<file path="config.mk">
export PLATFORM = ihp-sg13g2
export DESIGN_NAME = sound_seq_flat
export DESIGN_NICKNAME = d
export VERILOG_FILES = /design/src/rtl/sound_seq_if.sv /design/src/rtl/sound_seq.sv /design/src/flat_wrapper.sv
export SDC_FILE = /design/constraint.sdc
export NUM_CORES = 1
export LEC_CHECK = 0
export ABC_AREA = 1
export BUFFER_PORTS_ARGS = -buffer_cell sg13g2_buf_2
export CORE_UTILIZATION = 62
export DETAILED_ROUTE_END_ITERATION = 10
export PLACE_DENSITY = 0.87
export SLEW_MARGIN = 20
export SYNTH_ARGS = -nofsm -noshare
export SYNTH_HDL_FRONTEND = slang
export SYNTH_SLANG_ARGS = --single-unit
</file>
<file path="constraint.sdc">
create_clock -name clk -period 1.9 [get_ports clk]
set_input_delay 0.475 -clock clk [delete_from_list [all_inputs] [get_ports clk]]
set_output_delay 0.475 -clock clk [all_outputs]
set_load 0.02 [all_outputs]
</file>
<file path="src/rtl/sound_seq_if.sv">
// sound_seq_if: bundle between the game logic and the tone sequencer.
//   trig       : level requests, one per effect (rising edge starts it)
//   mute       : forces the buzzer low while sequencing continues
//   buzzer     : square-wave output to the buzzer pin
//   busy       : an effect is playing
//   cur_effect : index of the playing effect (0 when idle)
//   step_idx   : current step within the effect (0 when idle)
// master = game logic side, slave = sequencer side.
interface sound_seq_if #(
    parameter int N_TRIG = 3
);
    logic [N_TRIG-1:0] trig;
    logic              mute;
    logic              buzzer;
    logic              busy;
    logic [2:0]        cur_effect;
    logic [3:0]        step_idx;

    modport master (
        output trig, mute,
        input  buzzer, busy, cur_effect, step_idx
    );

    modport slave (
        input  trig, mute,
        output buzzer, busy, cur_effect, step_idx
    );
endinterface

</file>
<file path="src/rtl/sound_seq.sv">
// sound_seq: multi-effect tone sequencer driving a buzzer pin.
// Each trigger input starts a stored effect: a list of steps, each a square
// tone or a silent gap lasting hp*dur clocks. Higher trigger index has
// priority; an equal index restarts the effect, a lower one is dropped.
// Ports:
//   clk : system clock
//   rst : asynchronous active-high reset
//   bus : sound_seq_if slave (trig, mute in; buzzer, busy, cur_effect,
//         step_idx out)
//
// state  | meaning
// S_IDLE | no effect playing, outputs parked at 0
// S_PLAY | stepping through effect cur_effect, step step_idx
module sound_seq #(
    parameter int N_TRIG = 3,
    parameter int STEPS  = 4,
    parameter int HP_W   = 20,
    parameter int DUR_W  = 10,
    parameter logic [N_TRIG*STEPS*(1+HP_W+DUR_W)-1:0] TABLE = '0
) (
    input  logic      clk,
    input  logic      rst,
    sound_seq_if.slave bus
);
    localparam int EW = 1 + HP_W + DUR_W;
    localparam int NE = N_TRIG * STEPS;
    localparam int IW = (NE > 1) ? $clog2(NE) : 1;

    localparam logic [0:0] S_IDLE = 1'b0;
    localparam logic [0:0] S_PLAY = 1'b1;

    logic [HP_W-1:0]  hp_tab  [NE];
    logic [DUR_W-1:0] dur_tab [NE];
    logic             sil_tab [NE];

    for (genvar i = 0; i < NE; i++) begin : g_tab
        assign dur_tab[i] = TABLE[i*EW +: DUR_W];
        assign hp_tab[i]  = TABLE[i*EW + DUR_W +: HP_W];
        assign sil_tab[i] = TABLE[i*EW + DUR_W + HP_W];
    end

    logic [0:0]        state;
    logic [2:0]        cur;
    logic [3:0]        step;
    logic [HP_W-1:0]   cnt;
    logic [DUR_W-1:0]  waves;
    logic              tone;
    logic              buzzer_r;
    logic [N_TRIG-1:0] trig_q;
    logic              armed;

    logic [N_TRIG-1:0] rise;
    logic              any_rise;
    logic [2:0]        cand;
    logic              start;
    logic [IW-1:0]     cur_i;
    logic [IW-1:0]     nxt_i;
    logic [IW-1:0]     cand_i;
    logic [HP_W-1:0]   hp_m1;
    logic              last_step;
    logic              busy;

    assign busy = (state == S_PLAY);

    // armed masks the first cycle after reset so a trigger held through
    // reset is not mistaken for a fresh edge.
    assign rise = bus.trig & ~trig_q & {N_TRIG{armed}};

    always_comb begin
        any_rise = 1'b0;
        cand     = '0;
        for (int i = 0; i < N_TRIG; i++) begin
            if (rise[i]) begin
                any_rise = 1'b1;
                cand     = 3'(i);
            end
        end
    end

    always_comb begin
        cur_i  = IW'(int'(cur) * STEPS + int'(step));
        nxt_i  = (step == 4'(STEPS - 1)) ? cur_i : cur_i + IW'(1);
        cand_i = IW'(int'(cand) * STEPS);
        hp_m1  = (hp_tab[cur_i] == '0) ? '0 : hp_tab[cur_i] - HP_W'(1);
        last_step = (step == 4'(STEPS - 1)) || (dur_tab[nxt_i] == '0);
        // An effect whose first step has zero duration is treated as empty.
        start = any_rise && (dur_tab[cand_i] != '0) && (!busy || cand >= cur);
    end

    always_ff @(posedge clk or posedge rst) begin
        if (rst) begin
            state    <= S_IDLE;
            cur      <= '0;
            step     <= '0;
            cnt      <= '0;
            waves    <= '0;
            tone     <= 1'b0;
            buzzer_r <= 1'b0;
            trig_q   <= '0;
            armed    <= 1'b0;
        end else begin
            trig_q   <= bus.trig;
            armed    <= 1'b1;
            buzzer_r <= busy & ~sil_tab[cur_i] & tone & ~bus.mute;
            if (start) begin
                state <= S_PLAY;
                cur   <= cand;
                step  <= '0;
                cnt   <= '0;
                waves <= '0;
                tone  <= 1'b0;
            end else if (busy) begin
                if (cnt == hp_m1) begin
                    cnt <= '0;
                    if (waves + DUR_W'(1) == dur_tab[cur_i]) begin
                        waves <= '0;
                        tone  <= 1'b0;
                        if (last_step) begin
                            state <= S_IDLE;
                            cur   <= '0;
                            step  <= '0;
                        end else begin
                            step <= step + 4'd1;
                        end
                    end else begin
                        tone  <= ~tone;
                        waves <= waves + DUR_W'(1);
                    end
                end else begin
                    cnt <= cnt + HP_W'(1);
                end
            end
        end
    end

    assign bus.buzzer     = buzzer_r;
    assign bus.busy       = busy;
    assign bus.cur_effect = cur;
    assign bus.step_idx   = step;
endmodule

</file>
<file path="src/flat_wrapper.sv">
// flat-port wrapper written by rule: the top's interface ports become plain ports
module sound_seq_flat 
#(
    parameter int N_TRIG = 3,
    parameter int STEPS  = 4,
    parameter int HP_W   = 20,
    parameter int DUR_W  = 10,
    parameter logic [N_TRIG*STEPS*(1+HP_W+DUR_W)-1:0] TABLE = '0
)
  (clk, rst, bus_trig, bus_mute, bus_buzzer, bus_busy, bus_cur_effect, bus_step_idx);
  sound_seq_if #(.N_TRIG(N_TRIG)) bus_i ();
  input  logic clk;
  input  logic rst;
  input wire logic [$bits(bus_i.trig)-1:0] bus_trig;
  input wire logic [$bits(bus_i.mute)-1:0] bus_mute;
  output wire logic [$bits(bus_i.buzzer)-1:0] bus_buzzer;
  output wire logic [$bits(bus_i.busy)-1:0] bus_busy;
  output wire logic [$bits(bus_i.cur_effect)-1:0] bus_cur_effect;
  output wire logic [$bits(bus_i.step_idx)-1:0] bus_step_idx;
  assign bus_i.trig = bus_trig;
  assign bus_i.mute = bus_mute;
  assign bus_buzzer = bus_i.buzzer;
  assign bus_busy = bus_i.busy;
  assign bus_cur_effect = bus_i.cur_effect;
  assign bus_step_idx = bus_i.step_idx;
  sound_seq #(.N_TRIG(N_TRIG), .STEPS(STEPS), .HP_W(HP_W), .DUR_W(DUR_W), .TABLE(TABLE)) u_core (.clk(clk), .rst(rst), .bus(bus_i));
endmodule
</file>
<file path="ihp-sg13g2_excerpts/config.mk">
# Excerpt of ihp-sg13g2/config.mk
# A value set with ?= is a default, which the design's own settings replace.
export DONT_USE_CELLS += \
sg13g2_lgcp_1 \
sg13g2_sighold \
sg13g2_slgcp_1 \
sg13g2_dfrbp_2
export CORE_MARGIN ?= 17.5
export PLACE_DENSITY ?= 0.65
export MIN_ROUTING_LAYER    ?= Metal2
export MAX_ROUTING_LAYER    ?= Metal5
</file>
<file path="ihp-sg13g2_excerpts/tech.lef">
# Excerpt of ihp-sg13g2/lef/sg13g2_tech.lef
LAYER Metal2
  TYPE ROUTING ;
  DIRECTION VERTICAL ;
  PITCH 0.48 ;
  WIDTH 0.20 ;
END Metal2
LAYER Metal3
  TYPE ROUTING ;
  DIRECTION HORIZONTAL ;
  PITCH 0.42 ;
  WIDTH 0.20 ;
END Metal3
LAYER Metal4
  TYPE ROUTING ;
  DIRECTION VERTICAL ;
  PITCH 0.48 ;
  WIDTH 0.20 ;
END Metal4
LAYER Metal5
  TYPE ROUTING ;
  DIRECTION HORIZONTAL ;
  PITCH 0.42 ;
  WIDTH 0.20 ;
END Metal5
# Excerpt of ihp-sg13g2/lef/sg13g2_stdcell.lef
SITE CoreSite
  CLASS CORE ;
  SIZE 0.48 BY 3.78 ;
END CoreSite
</file>
<file path="ihp-sg13g2_excerpts/setRC.tcl">
# Excerpt of ihp-sg13g2/setRC.tcl
# kohm/um and pF/um, for estimates until the routed wires are extracted.
set_layer_rc -layer Metal2 -resistance 2.53519E-03 -capacitance 1.69121E-04
set_layer_rc -layer Metal3 -resistance 1.54329E-03 -capacitance 1.82832E-04
set_layer_rc -layer Metal4 -resistance 6.31424E-04 -capacitance 1.66454E-04
set_layer_rc -layer Metal5 -resistance 6.84051E-04 -capacitance 8.57431E-05
set_wire_rc -signal -resistance 2.07259E-03 -capacitance 1.73072E-04
set_wire_rc -clock -resistance 2.48603E-03 -capacitance 1.44812E-04
</file>
<file path="ihp-sg13g2_excerpts/cells.lib">
/* An excerpt, not the whole library; the values are those that the flow read. Cells: for some kinds
   of gate, the type with the most total area after synthesis of run 1. It also covers part of the
   worst setup path after layout of run 1. Some of that path's arcs have their delay table, with
   only the index points near the path's slews and loads. Where several tables fit an arc's edges,
   the slowest sets its delay; tables that set no delay on this path are left out. Everything else
   is left out. */
/* ihp-sg13g2/lib/sg13g2_stdcell_typ_1p20V_25C.lib */
library (sg13g2_stdcell_typ_1p20V_25C) {
  delay_model : table_lookup;
  capacitive_load_unit (1,pf);
  leakage_power_unit : "1pW";
  time_unit : "1ns";
  voltage_unit : "1V";
  input_threshold_pct_fall : 50;
  input_threshold_pct_rise : 50;
  nom_temperature : 25;
  nom_voltage : 1.2;
  output_threshold_pct_fall : 50;
  output_threshold_pct_rise : 50;
  slew_lower_threshold_pct_fall : 20;
  slew_lower_threshold_pct_rise : 20;
  slew_upper_threshold_pct_fall : 80;
  slew_upper_threshold_pct_rise : 80;
  operating_conditions (sg13g2_stdcell_typ_1p20V_25C) {
    process : 1;
    temperature : 25;
    voltage : 1.2;
  }
  lu_table_template (TIMING_DELAY_7x7ds1) {
    variable_1 : input_net_transition;
    variable_2 : total_output_net_capacitance;
  }
  cell (sg13g2_buf_1) {
    area : 7.2576;
    pin (X) {
      direction : "output";
      function : "A";
      max_capacitance : 0.3;
      timing () {
        related_pin : "A";
        timing_sense : positive_unate;
        timing_type : combinational;
        cell_fall (TIMING_DELAY_7x7ds1) {
          index_1 ("0.0186, 0.0966");
          index_2 ("0.001, 0.0234, 0.039, 0.0648");
          values ( \
            "0.0526983, 0.107891, 0.142774, 0.200168", \
            "0.0854813, 0.142136, 0.177085, 0.234525" \
          );
        }
      }
    }
    pin (A) {
      direction : "input";
      capacitance : 0.00226339;
    }
  }
  cell (sg13g2_dfrbpq_1) {
    area : 48.9888;
    cell_leakage_power : 510.516;
    pin (Q) {
      direction : "output";
      function : "IQ";
      max_capacitance : 0.3;
      timing () {
        related_pin : "CLK";
        timing_sense : non_unate;
        timing_type : rising_edge;
        cell_rise (TIMING_DELAY_7x7ds1) {
          index_1 ("0.0186, 0.0966");
          index_2 ("0.039, 0.0648");
          values ( \
            "0.264872, 0.336742", \
            "0.303134, 0.374646" \
          );
        }
      }
    }
    pin (CLK) {
      direction : "input";
      capacitance : 0.00276968;
    }
    pin (D) {
      direction : "input";
      capacitance : 0.00141962;
    }
    pin (RESET_B) {
      direction : "input";
      capacitance : 0.00508666;
    }
    ff (IQ,IQN) {
      clear : "RESET_B'";
      clocked_on : "CLK";
      next_state : "D";
    }
  }
  cell (sg13g2_inv_1) {
    area : 5.4432;
    cell_leakage_power : 63.0032;
    pin (Y) {
      direction : "output";
      function : "!(A)";
      max_capacitance : 0.3;
    }
    pin (A) {
      direction : "input";
      capacitance : 0.00286745;
    }
  }
  cell (sg13g2_nand2_1) {
    area : 7.2576;
    cell_leakage_power : 81.2456;
    pin (Y) {
      direction : "output";
      function : "!(A*B)";
      max_capacitance : 0.3;
    }
    pin (A) {
      direction : "input";
      capacitance : 0.00288593;
    }
    pin (B) {
      direction : "input";
      capacitance : 0.00297812;
    }
  }
  cell (sg13g2_nand3_1) {
    area : 9.072;
    pin (Y) {
      direction : "output";
      function : "!(A*B*C)";
      max_capacitance : 0.3;
      timing () {
        related_pin : "A";
        timing_sense : negative_unate;
        timing_type : combinational;
        cell_fall (TIMING_DELAY_7x7ds1) {
          index_1 ("0.174, 0.3294, 0.6408");
          index_2 ("0.001, 0.0234");
          values ( \
            "0.0856332, 0.252329", \
            "0.108146, 0.311207", \
            "0.140848, 0.401689" \
          );
        }
      }
    }
    pin (A) {
      direction : "input";
      capacitance : 0.00287977;
    }
    pin (B) {
      direction : "input";
      capacitance : 0.00300949;
    }
    pin (C) {
      direction : "input";
      capacitance : 0.00297917;
    }
  }
  cell (sg13g2_nor2_2) {
    area : 10.8864;
    pin (Y) {
      direction : "output";
      function : "!(A+B)";
      max_capacitance : 0.3;
      timing () {
        related_pin : "A";
        timing_sense : negative_unate;
        timing_type : combinational;
        cell_rise (TIMING_DELAY_7x7ds1) {
          index_1 ("0.0186, 0.0966");
          index_2 ("0.001, 0.0234, 0.039");
          values ( \
            "0.0393946, 0.106203, 0.15156", \
            "0.0627281, 0.136898, 0.183051" \
          );
        }
      }
    }
    pin (A) {
      direction : "input";
      capacitance : 0.00580332;
    }
    pin (B) {
      direction : "input";
      capacitance : 0.00560432;
    }
  }
  cell (sg13g2_nor3_1) {
    area : 9.072;
    cell_leakage_power : 95.0841;
    pin (Y) {
      direction : "output";
      function : "!(A+B+C)";
      max_capacitance : 0.3;
    }
    pin (A) {
      direction : "input";
      capacitance : 0.00301098;
    }
    pin (B) {
      direction : "input";
      capacitance : 0.00302226;
    }
    pin (C) {
      direction : "input";
      capacitance : 0.00289876;
    }
  }
  cell (sg13g2_xnor2_1) {
    area : 14.5152;
    cell_leakage_power : 194.767;
    pin (Y) {
      direction : "output";
      function : "!(A^B)";
      max_capacitance : 0.3;
      timing () {
        related_pin : "B";
        timing_sense : positive_unate;
        timing_type : combinational;
        when : "A";
        cell_fall (TIMING_DELAY_7x7ds1) {
          index_1 ("0.0186, 0.0966, 0.174");
          index_2 ("0.001, 0.0234");
          values ( \
            "0.0719399, 0.16319", \
            "0.103958, 0.197621", \
            "0.124748, 0.219568" \
          );
        }
      }
    }
    pin (A) {
      direction : "input";
      capacitance : 0.00562179;
    }
    pin (B) {
      direction : "input";
      capacitance : 0.00508831;
    }
  }
}
</file>
# [Word-level counts from Yosys, hierarchy flattened]
# Memory sizes are Yosys's and may differ from the RTL's.
# Cells that the tools add are included.
[totals] rom_bits=816 reg_bits=44 elab_cells=97 memories=5
[memory_table] name="(no name shown)" depth=16 width=20 rd=1 rd_clocked_by_memory_dff=0 write_ports=0 line_no="sound_seq.sv:84" text="hp_m1 = (hp_tab[cur_i] == '0) ? '0 : hp_tab[cur_i] - HP_W'(1);"
[memory_table] name="(no name shown)" depth=16 width=10 rd=1 rd_clocked_by_memory_dff=0 write_ports=0 line_no="sound_seq.sv:115" text="if (waves + DUR_W'(1) == dur_tab[cur_i]) begin"
[memory_table] name="(no name shown)" depth=16 width=10 rd=1 rd_clocked_by_memory_dff=0 write_ports=0 line_no="sound_seq.sv:85" text="last_step = (step == 4'(STEPS - 1)) || (dur_tab[nxt_i] == '0);"
[memory_table] name="(no name shown)" depth=16 width=10 rd=1 rd_clocked_by_memory_dff=0 write_ports=0 line_no="sound_seq.sv:87" text="start = any_rise && (dur_tab[cand_i] != '0) && (!busy || cand >= cur);"
[memory_table] name="(no name shown)" depth=16 width=1 rd=1 rd_clocked_by_memory_dff=0 write_ports=0 line_no="sound_seq.sv:104" text="buzzer_r <= busy & ~sil_tab[cur_i] & tone & ~bus.mute;"
[classes] add_sub_neg=6 n_lt_le_gt_ge=4 n_mux=43 reduce_logical=15 bitwise_logic=12 eq_ne=3
[op_table] operator="two-way mux 20 bit" n=6
[op_table] operator="two-way mux 10 bit" n=10
[op_table] operator="two-way mux 4 bit" n=6
[op_table] operator="adder 20 x 1 -> 20 bit (second input constant)" n=1
[op_table] operator="== test 20 bit" n=1
[op_table] operator="logical NOT 20 bit" n=1
[op_table] operator="subtractor 20 x 1 -> 20 bit (second input constant)" n=1
[op_table] operator=">= comparator 5 bit (second input constant)" n=3
[op_table] operator="two-way mux 1 bit" n=15
[op_table] operator="two-way mux 3 bit" n=5
[op_table] operator="inverter 4 -> 5 bit" n=3
[op_table] operator="adder 10 x 1 -> 10 bit (second input constant)" n=1
[op_table] operator="== test 10 bit" n=1
[op_table] operator="logical NOT 10 bit" n=1
[op_table] operator="nonzero test 10 bit" n=1
[op_table] operator="adder 4 x 1 -> 4 bit (second input constant)" n=2
[op_table] operator="nonzero test 2 bit" n=4
[op_table] operator="bitwise AND 3 bit" n=2
[op_table] operator="adder 4 bit" n=1
[op_table] operator="== test 4 x 2 -> 1 bit (second input constant)" n=1
[op_table] operator="AND reduction 4 bit" n=1
[op_table] operator="bitwise AND 1 bit" n=3
[op_table] operator=">= comparator 2 x 3 -> 1 bit" n=1
[op_table] operator="inverter 1 bit" n=3
[op_table] operator="7 further kinds" n=9

# [Depth between registers and ports, before layout]
# Gate-level depths: netlist of run 1.
[depth] word_depth=14 ltp_mapped=9 ltp_nobuf=9

# [Worst setup path before layout of run 1]
# OpenSTA, ideal clock, no wires.
[synth_timing] path_type="reg-to-reg" startpoint="register u_core.state (netlist: u_core.bus.busy)" endpoint="register u_core.cnt[19]" period_less_slack_ns=1.157 path_stages_with_launch=8 t_arrival_ns=1.035 required_ns=1.778 setup_slack_ns=0.743 path_cell_list="dfrbpq_1 > nand2_2 > nor2_2 > nand4_1 > buf_4 > nor3_2 > nand3_1 > xnor2_1"
[synth_between] elab_chain_cells=4 word_cells_on_any_way=5 classes_between="mux: 1; reduce/logical: 4"
[synth_lines] element="start: declaration" line_no="sound_seq.sv:42" text="logic [0:0] state;"
[synth_lines] element="start signal: assignment" line_no="sound_seq.sv:92" text="state <= S_IDLE;"
[synth_lines] element="start signal: assignment" line_no="sound_seq.sv:106" text="state <= S_PLAY;"
[synth_lines] element="start signal: assignment" line_no="sound_seq.sv:119" text="state <= S_IDLE;"
[synth_lines] element="logical NOT 1 bit" line_no="sound_seq.sv:87"
[synth_lines] element="logical OR 1 bit" line_no="sound_seq.sv:87"
[synth_lines] element="logical AND 1 bit" line_no="sound_seq.sv:87"
[synth_lines] element="two-way mux 20 bit / nonzero test 2 bit (equally long branches)"
[synth_lines] element="end signal: assignment" line_no="sound_seq.sv:130" text="cnt <= cnt + HP_W'(1);"
[synth_lines] element="end: declaration" line_no="sound_seq.sv:45" text="logic [HP_W-1:0] cnt;"
# Several ways; a longest one is shown, not always the timed one.
# A chain may end at the register's enable or synchronous reset.

# [Final worst setup path of run 1]
# Ends and elaborated chain as after synthesis.

# [Use of the excerpt's cells after synthesis of run 1]
[synth_cells_by_type] cell_type="dfrbpq_1" n=33 total_area_um2=1616.6
[synth_cells_by_type] cell_type="xnor2_1" n=15 total_area_um2=217.7
[synth_cells_by_type] cell_type="nand2_1" n=19 total_area_um2=137.9
[synth_cells_by_type] cell_type="inv_1" n=22 total_area_um2=119.8
[synth_cells_by_type] cell_type="nand3_1" n=9 total_area_um2=81.6
[synth_cells_by_type] cell_type="nor3_1" n=9 total_area_um2=81.6
[synth_cells_by_type] cell_type="buf_1" n=7 total_area_um2=50.8
[synth_cells_by_type] cell_type="nor2_2" n=2 total_area_um2=21.8
[synth_cells_by_type] cell_type="types not in the excerpt (16)" n=47 total_area_um2=471.7
[synth_cells_by_type] cell_type="all cells" n=163 total_area_um2=2799.6

# [Slew, load and delay along the final worst setup path of run 1]
# With extracted wires. A load is pins plus wire; the timer also models wire resistance, so a delay can differ from the table's value at that load.
[layout_launch] path_type="reg-to-reg" launch_clock_arrival_ns=0.2393
[layout_path_arcs] cell_type="dfrbpq_1" arc="CLK->Q" edges="rise->rise" input_wire_delay_ns=0.0000 input_slew_ns=0.0565 fanout=8 load_pF=0.0433 arc_delay_ns=0.2948
[layout_path_arcs] cell_type="nand2_2" arc="A->Y" edges="rise->fall" input_wire_delay_ns=0.0008 input_slew_ns=0.1805 fanout=1 load_pF=0.0075 arc_delay_ns=0.0820
[layout_path_arcs] cell_type="nor2_2" arc="A->Y" edges="fall->rise" input_wire_delay_ns=0.0001 input_slew_ns=0.0596 fanout=3 load_pF=0.0130 arc_delay_ns=0.0896
[layout_path_arcs] cell_type="nand4_1" arc="A->Y" edges="rise->fall" input_wire_delay_ns=0.0001 input_slew_ns=0.0744 fanout=1 load_pF=0.0036 arc_delay_ns=0.0973
[layout_path_arcs] cell_type="buf_1" arc="A->X" edges="fall->fall" input_wire_delay_ns=0.0000 input_slew_ns=0.0839 fanout=6 load_pF=0.0309 arc_delay_ns=0.1530
[layout_path_arcs] cell_type="nor3_2" arc="C->Y" edges="fall->rise" input_wire_delay_ns=0.0006 input_slew_ns=0.1016 fanout=8 load_pF=0.0417 arc_delay_ns=0.2602
[layout_path_arcs] cell_type="nand3_1" arc="A->Y" edges="rise->fall" input_wire_delay_ns=0.0009 input_slew_ns=0.2944 fanout=2 load_pF=0.0097 arc_delay_ns=0.1788
[layout_path_arcs] cell_type="xnor2_1" arc="B->Y" edges="fall->fall" input_wire_delay_ns=0.0001 input_slew_ns=0.1415 fanout=1 load_pF=0.0033 arc_delay_ns=0.1255
[layout_capture] t_arrival_ns=1.5231 required_ns=2.0278 setup_slack_ns=0.5047

==> qor.yml, run 1 <==
outcome:
  status: "completed"
floorplanning:
  ioPinCount: 15
  die_h_um: 102.2
  start_util_pct: 65.30
  num_tap_cells: 0
  die_w_um: 102.2
  fp-row-count: 17
  die-area_sq_um: 10440
  core-area_sq_um: 4287
logic_synthesis:
  syn_area_sq_um: 2800
  synth_top_cells_by_count: "dfrbpq_1, inv_1, nand2_1"
  syn_avg_cell_area_sq_um: 17.18
  netlist.area_leader.share_pct: 57.75
  yosysUniqueCellTypes: 24
  synth_largest_area_cell: "dfrbpq_1"
  yosysWarnings: 1
  synth_most_common_cell: "dfrbpq_1"
  synth_cells: 163
  ys_seq_elements: 33
  seq_area_frac_synth_pct: 57.75
  synth_ff_type: "dfrbpq_1"
  ys_top_cells_by_area: "dfrbpq_1, xnor2_1, nand2_1"
setup_path:
  reg2reg_slack_ns: 0.50
  cp-end-kind: "flop"
  cp_data_arrival_time_ns: 1.52
  path_max_fanout: 8
  rr_startpoint: "u_core.bus.busy"
  worstPathRequired_ns: 2.03
  r2r-end: "u_core.cnt[19]"
  reg2reg_depth: 7
  critPathLaunchType: "flop"
  worstSetupPathType: "reg2reg"
sta:
  finalMaxSlewViolations: 0
  rsz0062_at_grt: "no"
  fmaxAchievable_mhz: 716.7
  hold_violations: 0
  finalWorstSetupSlack_ns: 0.5047
  holdWs_ns: 0.2828
  tightest_slew_ns: 0.2945
  fin_crit_ns: 1.395
  setup_viol: 0
  fin_skew_ns: 0.005240
  tns_ns: 0
  drv_fanout: 0
  relSlewSlack_pct: 88.26
  fin_crit_sh_pct: 73.44
finish:
  area_growth_pct: 6.675
  finalNetCount: 189
  layout-drive-gt1-share_pct: 11.70
  diodes: 0
routing:
  drtIter0Drc: 92
  firstDrtPassIters: 4
  routed_wl_um: 3751
  vias: 1107
  wl_metal2_um: 2111
  metal4_wirelength_um: 123
  antenna_left: 0
  vias_per_cell: 5.888
  route.metal3.wl_um: 1516
  route.detailed.drc: 0
  routedWlPerCell_um: 19.95
power:
  p_int_mw: 1.039
  finalPower_mw: 1.218
  p_comb_share_pct: 1.5
  ir_worst_vdd_uv: 5527
  switching_share_pct: 14.68
  power_switching_mw: 0.1788
  power.density_nw_per_um2: 407.9
  p_clk_share_pct: 22.0
  power.leakage_nw: 100.2
  pwr-share-seq_pct: 76.5
clock_tree:
  clockRootBuffer: "buf_2"
  cts.repair.resized: 0
  cts.sinks: 33
  clk_latency_ns: 0.24
  cts_made_buffers: 9
  clk_pin_slew_ns: 0.06
  cts_tree: "done"
  cts_hold_buffers: 0
  ctsHtreeMaxLevel: 3
  postCtsSetupBuffers: 0
  clock_path_buffers: 2
placed_design:
  port_buffers: 4
  dp_slack_ns: 0.5331
  place_hpwl_um: 2698
  place.gp.congestion: 0.4696
global_route:
  grt_max_degree: 9
  antenna_found_initial: 0
  grt_usage_pct: 5.648
  grt_util_metal3_pct: 8.016
  use_metal2_pct: 15.66
  metal4_usage_pct: 0
  grt_pass1_wl_um: 6465
  grt_most_used_layer: "Metal2"
  grt_pass1_vias: 1141
  grt-ovfl-total: 0
worst_hold_path:
  hp-start: "u_core.waves[6]"
  hold_path_depth: 1
  min_to: "u_core.waves[6]"
  hold_path.class: "reg2reg"
run:
  cap_violations: 0
[worst max-delay path by stage]
stage | start | end | slack (ns) | depth (start not counted)
after floorplan | rst | u_core.bus.busy | 0.65 | 1
after global placement | u_core.bus.busy | u_core.cnt[19] | 0.65 | 7
after detailed placement | u_core.bus.busy | u_core.cnt[19] | 0.53 | 7
after CTS | u_core.bus.busy | u_core.cnt[19] | 0.50 | 7
after global routing | u_core.bus.busy | u_core.cnt[15] | 0.38 | 7
final | u_core.bus.busy | u_core.cnt[19] | 0.50 | 7
[cell type report]
cell class,count,area [sq um]
Tie cell,7,50.80
Clock buffer,9,81.65
Timing Repair Buffer,11,88.91
Clock inverter,7,38.10
Multi-Input combinational cell,98,983.4
Sequential cell,33,1617
Fill cell,180,1301
Inverter,23,127.0
[registers in the layout, indices dropped and copies added, names as in the netlist]
register and flops:
u_core.tone 1, u_core.bus.buzzer 1, u_core.waves 10, u_core.bus.busy 1, u_core.cnt 20
[power groups by stage]
| stage | registers, mW | clock network, mW | logic (mW) |
|---|---|---|---|
| 2_1_floorplan | 0.948 | 0 | 0.0146 |
| 3_3_place_gp | 0.948 | 0 | 0.0172 |
| 3_5_place_dp | 0.948 | 0 | 0.0179 |
| 4_1_cts | 0.932 | 0.273 | 0.0179 |
| 5_1_grt | 0.930 | 0.302 | 0.0203 |
| 6_report | 0.932 | 0.268 | 0.0183 |
[metrics by stage]
| step | util, % | cells | instance area [sq um] |
|---|---|---|---|
| 2_1_floorplan | - | 169 | 2843 |
| 3_3_place_gp | 66.86 | 172 | 2867 |
| 3_5_place_dp | 66.86 | 172 | 2867 |
| 4_1_cts | 69.66 | 188 | 2987 |
| 5_1_grt | 69.66 | 188 | 2987 |
| 6_report | 69.66 | 188 | 2987 |
[cells by family (layout without fill, tap and decap cells)]
group	after synthesis	after routing	synth area share [%]
and+or+nand+nor	67	67	21.32
DFF	33	33	57.75
buffers and inverters	31	50	6.870
xor gates and xnor gates	19	19	9.851
AOI/OAI and AO/OA	12	12	3.952
other	1	7	0.2592
[layer usage]
layer,part of all wire [%],up-vias
Metal4,3.3,0
Metal2,56,514
Metal5,0,-
Metal1,-,570
Metal3,40,23
[critical path, stage by stage (launching register included)]
cell,delay (ns)
dfrbpq_1,0.29
nand2_2,0.08
nor2_2,0.09
nand4_1,0.10
buf_1,0.15
nor3_2,0.26
nand3_1,0.18
xnor2_1,0.13
[layout by cell type, fill, tap and decap left out, drive strengths merged]
cell	Yosys	routed
xor2	4	4
nor3	11	11
o21ai	5	5
nor2b	6	6
nor2	10	10
nand2	22	22
and2	2	2
buf	8	20
nand3	9	9
and3	1	1
nand3b	1	1
inv	23	30
a21oi	6	6
a22oi	1	1
tielo	1	7
nand4	4	4
xnor2	15	15
nand2b	1	1
dfrbpq	33	33
Note: power is estimated with default switching activity, not from simulation.
==> inputs of run 2 (changes only) <==
--- a/config.mk
+++ b/config.mk
@@ -7,9 +7,10 @@
 export LEC_CHECK = 0
 export ABC_AREA = 1
 export BUFFER_PORTS_ARGS = -buffer_cell sg13g2_buf_2
-export CORE_UTILIZATION = 62
+export CORE_ASPECT_RATIO = 1.2
+export CORE_UTILIZATION = 57
 export DETAILED_ROUTE_END_ITERATION = 10
-export PLACE_DENSITY = 0.87
+export PLACE_DENSITY = 0.81
 export SLEW_MARGIN = 20
 export SYNTH_ARGS = -nofsm -noshare
 export SYNTH_HDL_FRONTEND = slang
==> constraint.sdc (replaced) <==
create_clock -name clk -period 1.45 [get_ports clk]
set_input_delay 0.3625 -clock clk [delete_from_list [all_inputs] [get_ports clk]]
set_output_delay 0.3625 -clock clk [all_outputs]
set_load 0.02 [all_outputs]
==> run 2 against run 1 <==
Global-route usage fell by 0.25 points. Clock skew fell by 0.0015 ns. Via count fell by 6.1%. Count of clock-buffer cells in the layout did not move. Combinational power rose by 24%. Sequential power rose by 32%. Worst hold slack got worse by 0.016 ns. Utilization fell by 2.8 points. Maximum frequency rose by 14%.
==> qor.yml, run 2 (same netlist as run 1, synthesis figures left out) <==
outcome:
  status: "completed"  # unchanged
setup_path:
  worstPathRequired_ns: 1.55  # was 2.03 ns
  cp_data_arrival_time_ns: 1.32  # was 1.52 ns
  critPathLaunchType: "flop"  # unchanged
  crit_slowest_cell: "nor3_2"  # was dfrbpq_1
  cp-end-kind: "flop"  # unchanged
  critPathTopFamily: "simple AND/OR/NAND/NOR gates"  # unchanged
  cp_cell_sequence: "nand2_1, inv_1, nand4_1, nor3_2, nand3_1, xnor2_1"  # was nand2_2, nor2_2, nand4_1, buf_1, nor3_2, nand3_1, xnor2_1
  path_buf_inv: 1  # unchanged
  worstSetupPathType: "reg2reg"  # unchanged
  slowest_delay_ns: 0.26  # was 0.29 ns
  path_max_fanout: 8  # unchanged
routing:
  firstDrtPassIters: 4  # unchanged
  drtIter0Drc: 85  # was 92
  route.detailed.drc: 0  # unchanged
  antenna_left: 0  # unchanged
  routed_wl_um: 3678  # was 3751 um
  vias: 1040  # was 1107
  routedWlPerCell_um: 19.46  # was 19.95 um
  vias_per_cell: 5.503  # was 5.888
sta:
  rsz0062_at_grt: "no"  # unchanged
  finalWorstSetupSlack_ns: 0.2282  # was 0.5047 ns
  hold_violations: 0  # unchanged
  drv_fanout: 0  # unchanged
  tns_ns: 0  # unchanged
  fin_skew_ns: 0.003713  # was 0.005240 ns
  fin_crit_ns: 1.222  # was 1.395 ns
  finalMaxSlewViolations: 0  # unchanged
  fmaxAchievable_mhz: 818.5  # was 716.7 MHz
  relSlewSlack_pct: 89.20  # was 88.26%
  tightest_slew_ns: 0.2708  # was 0.2945 ns
  fin_crit_sh_pct: 84.26  # was 73.44%
  setup_viol: 0  # unchanged
finish:
  reg.largest.list: "u_core.cnt (20), u_core.waves (10)"  # unchanged
  layout-drive-gt1-share_pct: 11.11  # was 11.70%
  stdcell_count: 189  # was 188
  final_common_cell: "dfrbpq_1"  # unchanged
  finalNetCount: 190  # was 189
  area_growth_pct: 8.619  # was 6.675%
  largest_register_ffs: 20  # unchanged
  most-common-layout-cells: "dfrbpq_1, inv_1, nand2_1"  # unchanged
  multi_input_area_sq_um: 983.4  # unchanged
  diodes: 0  # unchanged
  fin_util_pct: 66.83  # was 69.66%
  fillers: 231  # was 180
  regArea_sq_um: 1617  # unchanged
  regMostFlops: "u_core.cnt"  # unchanged
clock_tree:
  clockRootBuffer: "buf_4"  # was buf_2
  postCtsSetupBuffers: 0  # unchanged
  cts_tree: "done"  # unchanged
  cts_made_buffers: 9  # unchanged
  clock_path_buffers: 2  # unchanged
  clk_pin_slew_ns: 0.04  # was 0.06 ns
  cts_hold_buffers: 0  # unchanged
  ctsHtreeMaxLevel: 3  # unchanged
  cts.sinks: 33  # unchanged
  cts.repair.resized: 0  # unchanged
  clk_latency_ns: 0.21  # was 0.24 ns
global_route:
  grt_usage_pct: 5.400  # was 5.648%
  grt_max_degree: 9  # unchanged
  grt_pass1_wl_um: 6328  # was 6465 um
  grt-ovfl-total: 0  # unchanged
  antenna_found_initial: 0  # unchanged
  grt_pass1_vias: 1070  # was 1141
run:
  cap_violations: 0  # unchanged
placed_design:
  dp_slack_ns: 0.2468  # was 0.5331 ns
  placedCellCount: 173  # was 172
  place_hpwl_um: 2749  # was 2698 um
  port_buffers: 4  # unchanged
  place.gp.congestion: 0.5288  # was 0.4696
worst_hold_path:
  hold_path.class: "in2reg"  # was reg2reg
floorplanning:
  fp-row-count: 19  # was 17
  start_util_pct: 61.52  # was 65.30%
  die_h_um: 111.8  # was 102.2 um
  core-area_sq_um: 4551  # was 4287 sq um
  die-area_sq_um: 11060  # was 10440 sq um
  num_tap_cells: 0  # unchanged
  die_w_um: 98.98  # was 102.2 um
  ioPinCount: 15  # unchanged
power:
  power.density_nw_per_um2: 563.2  # was 407.9 nW/um^2
  ir_worst_vdd_uv: 2649  # was 5527 uV
  power.leakage_nw: 107.6  # was 100.2 nW
run 2: changes by cell type in the layout (fill, tap and decap cells not counted), sizes merged:
cell  delta
buf      +1
run 2: area by class of cell:
cell class | count | share of cell area [%]
clock inverters | 7 | 1.253
multi-input cells | 98 | 32.34
flip-flops and latches | 33 | 53.16
tie cells | 7 | 1.671
repair buffers | 12 | 3.103
clock buffers | 9 | 4.296
inverters | 23 | 4.177
run 2: final timing paths:
path | from | to | slack, ns | depth (start not counted)
worst max-delay path | u_core.cnt[6] | u_core.cnt[19] | 0.23 | 6
worst min-delay path | bus_mute | u_core.bus.buzzer | 0.27 | 2
worst max register to register | u_core.cnt[6] | u_core.cnt[19] | 0.23 | 6
worst min register to register | u_core.waves[6] | u_core.waves[6] | 0.28 | 1
max in group asynchronous | rst | u_core.cnt[10] | 0.70 | 3
min in group asynchronous | rst | u_core.waves[2] | 0.45 | 2
run 2: where the power goes:
group          internal, mW  switching, mW  total (mW)
Combinational       0.00308         0.0196      0.0227
Sequential             1.23              0        1.23
Clock                 0.242          0.220       0.462
run 2: stage by stage:
stage	power [mW]	area (sq um)	hold WS (ns)
detailed placement	1.265	2872	0.2702
global route	1.765	3041	0.2485
global placement	1.264	2872	0.2674
finish	1.713	3041	0.2666
floorplan	1.262	2843	0.2538
CTS	1.720	3041	0.2617
run 2: routing by layer:
metal	up-vias	wire, um	track usage (%)
Metal5	-	0	0
Metal2	445	2196	14.86
Metal3	14	1391	7.454
Metal4	0	89	0.1319
Metal1	581	-	-
==> inputs of run 3 (changes only) <==
--- a/config.mk
+++ b/config.mk
@@ -5,7 +5,7 @@
 export SDC_FILE = /design/constraint.sdc
 export NUM_CORES = 1
 export LEC_CHECK = 0
-export ABC_AREA = 1
+export ABC_AREA = 0
 export BUFFER_PORTS_ARGS = -buffer_cell sg13g2_buf_2
 export CORE_ASPECT_RATIO = 1.2
 export CORE_UTILIZATION = 57
==> constraint.sdc (replaced) <==
create_clock -name clk -period 1.2 [get_ports clk]
set_input_delay 0.3 -clock clk [delete_from_list [all_inputs] [get_ports clk]]
set_output_delay 0.3 -clock clk [all_outputs]
set_load 0.02 [all_outputs]
==> run 3 against run 2 <==
Routed wire length is 4.4% higher. Count of clock-buffer cells in the layout unchanged. Non-clock buffer count up 11. Clock skew barely moved. Worst hold slack got worse by 0.071 ns. Combinational power is 38% higher. Clock power grew 23%. Cell area rose by 2.3%. Global-route usage is 0.13 points lower. Critical path depth shrank 1. Die area shrank 2.0%. Total power grew 22%.
==> qor.yml, run 3 <==
power:
  switching_share_pct: 14.42  # was 14.02%
  power.leakage_nw: 106.7  # was 107.6 nW
  power_switching_mw: 0.3002  # was 0.2401 mW
  power.density_nw_per_um2: 669.7  # was 563.2 nW/um^2
  pwr-share-seq_pct: 71.2  # was 71.7%
  ir_worst_vdd_uv: 4073  # was 2649 uV
  p_clk_share_pct: 27.3  # was 27.0%
  p_int_mw: 1.782  # was 1.472 mW
  p_comb_share_pct: 1.5  # was 1.3%
logic_synthesis:
  ys_top_cells_by_area: "dfrbpq_1, xnor2_1, nand4_1"  # was dfrbpq_1, xnor2_1, nand2_1
  ys_seq_elements: 33  # unchanged
  seq_area_frac_synth_pct: 59.52  # was 57.75%
  syn_area_sq_um: 2716  # was 2800 sq um
  synth_most_common_cell: "dfrbpq_1"  # unchanged
  yosysUniqueCellTypes: 18  # was 24
  synth_largest_area_cell: "dfrbpq_1"  # unchanged
  synth_top_cells_by_count: "dfrbpq_1, xnor2_1, nand3_1"  # was dfrbpq_1, inv_1, nand2_1
  netlist.area_leader.share_pct: 59.52  # was 57.75%
  synth_cells: 134  # was 163
  syn_avg_cell_area_sq_um: 20.27  # was 17.18 sq um
  yosysWarnings: 1  # unchanged
  synth_ff_type: "dfrbpq_1"  # unchanged
sta:
  finalMaxSlewViolations: 0  # unchanged
  tns_ns: 0  # unchanged
  holdWs_ns: 0.1959  # was 0.2666 ns
  setup_viol: 0  # unchanged
  tightest_slew_ns: 0.2291  # was 0.2708 ns
  hold_violations: 0  # unchanged
  relSlewSlack_pct: 90.86  # was 89.20%
  fin_crit_sh_pct: 93.09  # was 84.26%
  fmaxAchievable_mhz: 895.2  # was 818.5 MHz
  fin_crit_ns: 1.117  # was 1.222 ns
  fin_skew_ns: 0.004113  # was 0.003713 ns
  drv_fanout: 0  # unchanged
global_route:
  grt_most_used_layer: "Metal2"  # unchanged
  use_metal2_pct: 13.96  # was 14.86%
  grt_pass1_vias: 999  # was 1070
  grt-ovfl-total: 0  # unchanged
  metal4_usage_pct: 0.1796  # was 0.1319%
  grt_max_degree: 9  # unchanged
  grt_pass1_wl_um: 6076  # was 6328 um
  antenna_found_initial: 0  # unchanged
  grt_util_metal3_pct: 7.687  # was 7.454%
  grt_usage_pct: 5.269  # was 5.400%
clock_tree:
  clockRootBuffer: "buf_4"  # unchanged
  cts.sinks: 33  # unchanged
  clk_latency_ns: 0.22  # was 0.21 ns
  clk_pin_slew_ns: 0.04  # about the same
  ctsHtreeMaxLevel: 3  # unchanged
  cts_made_buffers: 9  # unchanged
  cts_tree: "done"  # unchanged
  clock_path_buffers: 2  # unchanged
setup_path:
  path_max_fanout: 7  # was 8
  worstPathRequired_ns: 1.30  # was 1.55 ns
  worstSetupPathType: "reg2reg"  # unchanged
  critPathLaunchType: "flop"  # unchanged
  reg2reg_slack_ns: 0.08  # was 0.23 ns
  cp-end-kind: "flop"  # unchanged
  cp_data_arrival_time_ns: 1.22  # was 1.32 ns
routing:
  vias: 1063  # was 1040
  route.metal3.wl_um: 1521  # was 1391 um
  firstDrtPassIters: 4  # unchanged
  route.detailed.drc: 0  # unchanged
  wl_metal2_um: 2112  # was 2196 um
  vias_per_cell: 6.253  # was 5.503
  drtIter0Drc: 76  # was 85
  antenna_left: 0  # unchanged
  metal4_wirelength_um: 197  # was 89 um
  routedWlPerCell_um: 22.58  # was 19.46 um
  routed_wl_um: 3839  # was 3678 um
floorplanning:
  fp-row-count: 19  # unchanged
  num_tap_cells: 0  # unchanged
  core-area_sq_um: 4482  # was 4551 sq um
  start_util_pct: 60.61  # was 61.52%
  die-area_sq_um: 10840  # was 11060 sq um
  die_h_um: 110.6  # was 111.8 um
  ioPinCount: 15  # unchanged
  die_w_um: 98.02  # was 98.98 um
finish:
  multi_input_area_sq_um: 1054  # was 983.4 sq um
  final_area_sq_um: 3110  # was 3041 sq um
  area_growth_pct: 14.50  # was 8.619%
  layout-drive-gt1-share_pct: 13.53  # was 11.11%
  largest_register_ffs: 20  # unchanged
  fillers: 182  # was 231
  reg.largest.list: "u_core.cnt (20), u_core.waves (10)"  # unchanged
  final_common_cell: "dfrbpq_1"  # unchanged
  diodes: 0  # unchanged
  finalNetCount: 171  # was 190
  regArea_sq_um: 1617  # unchanged
  most-common-layout-cells: "dfrbpq_1, xnor2_1, buf_1"  # was dfrbpq_1, inv_1, nand2_1
  regMostFlops: "u_core.cnt"  # unchanged
  stdcell_count: 170  # was 189
placed_design:
  placedCellCount: 150  # was 173
  place.gp.congestion: 0.4355  # was 0.5288
  placed_cell_area_sq_um: 2859  # was 2872 sq um
  place_hpwl_um: 2680  # was 2749 um
  port_buffers: 4  # unchanged
worst_hold_path:
  hold_path.class: "in2reg"  # unchanged
run:
  cap_violations: 0  # unchanged
outcome:
  status: "completed"  # unchanged
run 3: cell count changes after synthesis, sizes merged, moves of 7 or more:
cell / delta
nor3: -9
xnor2: +11
nor4: +7
nand2: -14
inv: -20
nand4: +8
run 3: path summary, 6_finish.rpt:
path / end / from / depth (start not counted)
hold reg to reg: u_core.waves[5] / u_core.waves[5] / 1
hold / removal: u_core.bus.buzzer / bus_mute / 2
max in group asynchronous: u_core.waves[4] / rst / 3
setup reg to reg: u_core.cnt[16] / u_core.cnt[3] / 5
setup / recovery: u_core.cnt[16] / u_core.cnt[3] / 5
min in group asynchronous: u_core.waves[0] / rst / 2
run 3: repair_timing:
| item | CTS | global route |
|---|---|---|
| gates resized for setup | 0 | 4 |
| endpoints found under the setup margin | 2 | 9 |
| setup buffers | 1 | 3 |
| pin swaps | 1 | 2 |
| hold buffers | 0 | 0 |
run 3: worst max-delay path: stages (launching register included):
cell	delay [ns]
dfrbpq_1	0.25
nand3_1	0.18
nor4_2	0.16
buf_2	0.14
nand4_1	0.15
xnor2_1	0.12
run 3: area by class of cell:
type                    count  share of cell area, %
inverters                   3                 0.5251
flip-flops and latches     33                  51.98
multi-input cells          88                  33.90
repair buffers             23                  6.534
clock inverters             7                  1.225
clock buffers               9                  4.201
tie cells                   7                  1.634
run 3: metal layers:
metal	share of wire (%)	up-vias
Metal1	-	551
Metal2	55	471
Metal3	40	39
Metal4	5.1	2
Metal5	0.21	-
run 3: stage by stage:
stage,power (mW),setup WS (ns),util [%]
finish,2.083,0.08295,69.39
global route,2.147,-0.0003039,69.39
CTS,2.090,0.03228,67.77
detailed placement,1.532,-0.01710,63.81
global placement,1.531,0.01773,63.81
floorplan,1.525,0.01011,-
run 3: logic make-up after synthesis:
family                    synth area share [%]
AOI/OAI and AO/OA                       0.3340
xor gates and xnor gates                 15.50
buffers and inverters                    3.006
DFF                                      59.52
muxes                                    1.336
other                                   0.2672
and+or+nand+nor                          20.04
run 3: power by group through the flow:
stage	combinational, mW	clock, mW	sequential (mW)
6_report	0.0313	0.568	1.48
2_1_floorplan	0.0232	0	1.50
5_1_grt	0.0339	0.632	1.48
3_3_place_gp	0.0297	0	1.50
3_5_place_dp	0.0303	0	1.50
4_1_cts	0.0305	0.577	1.48
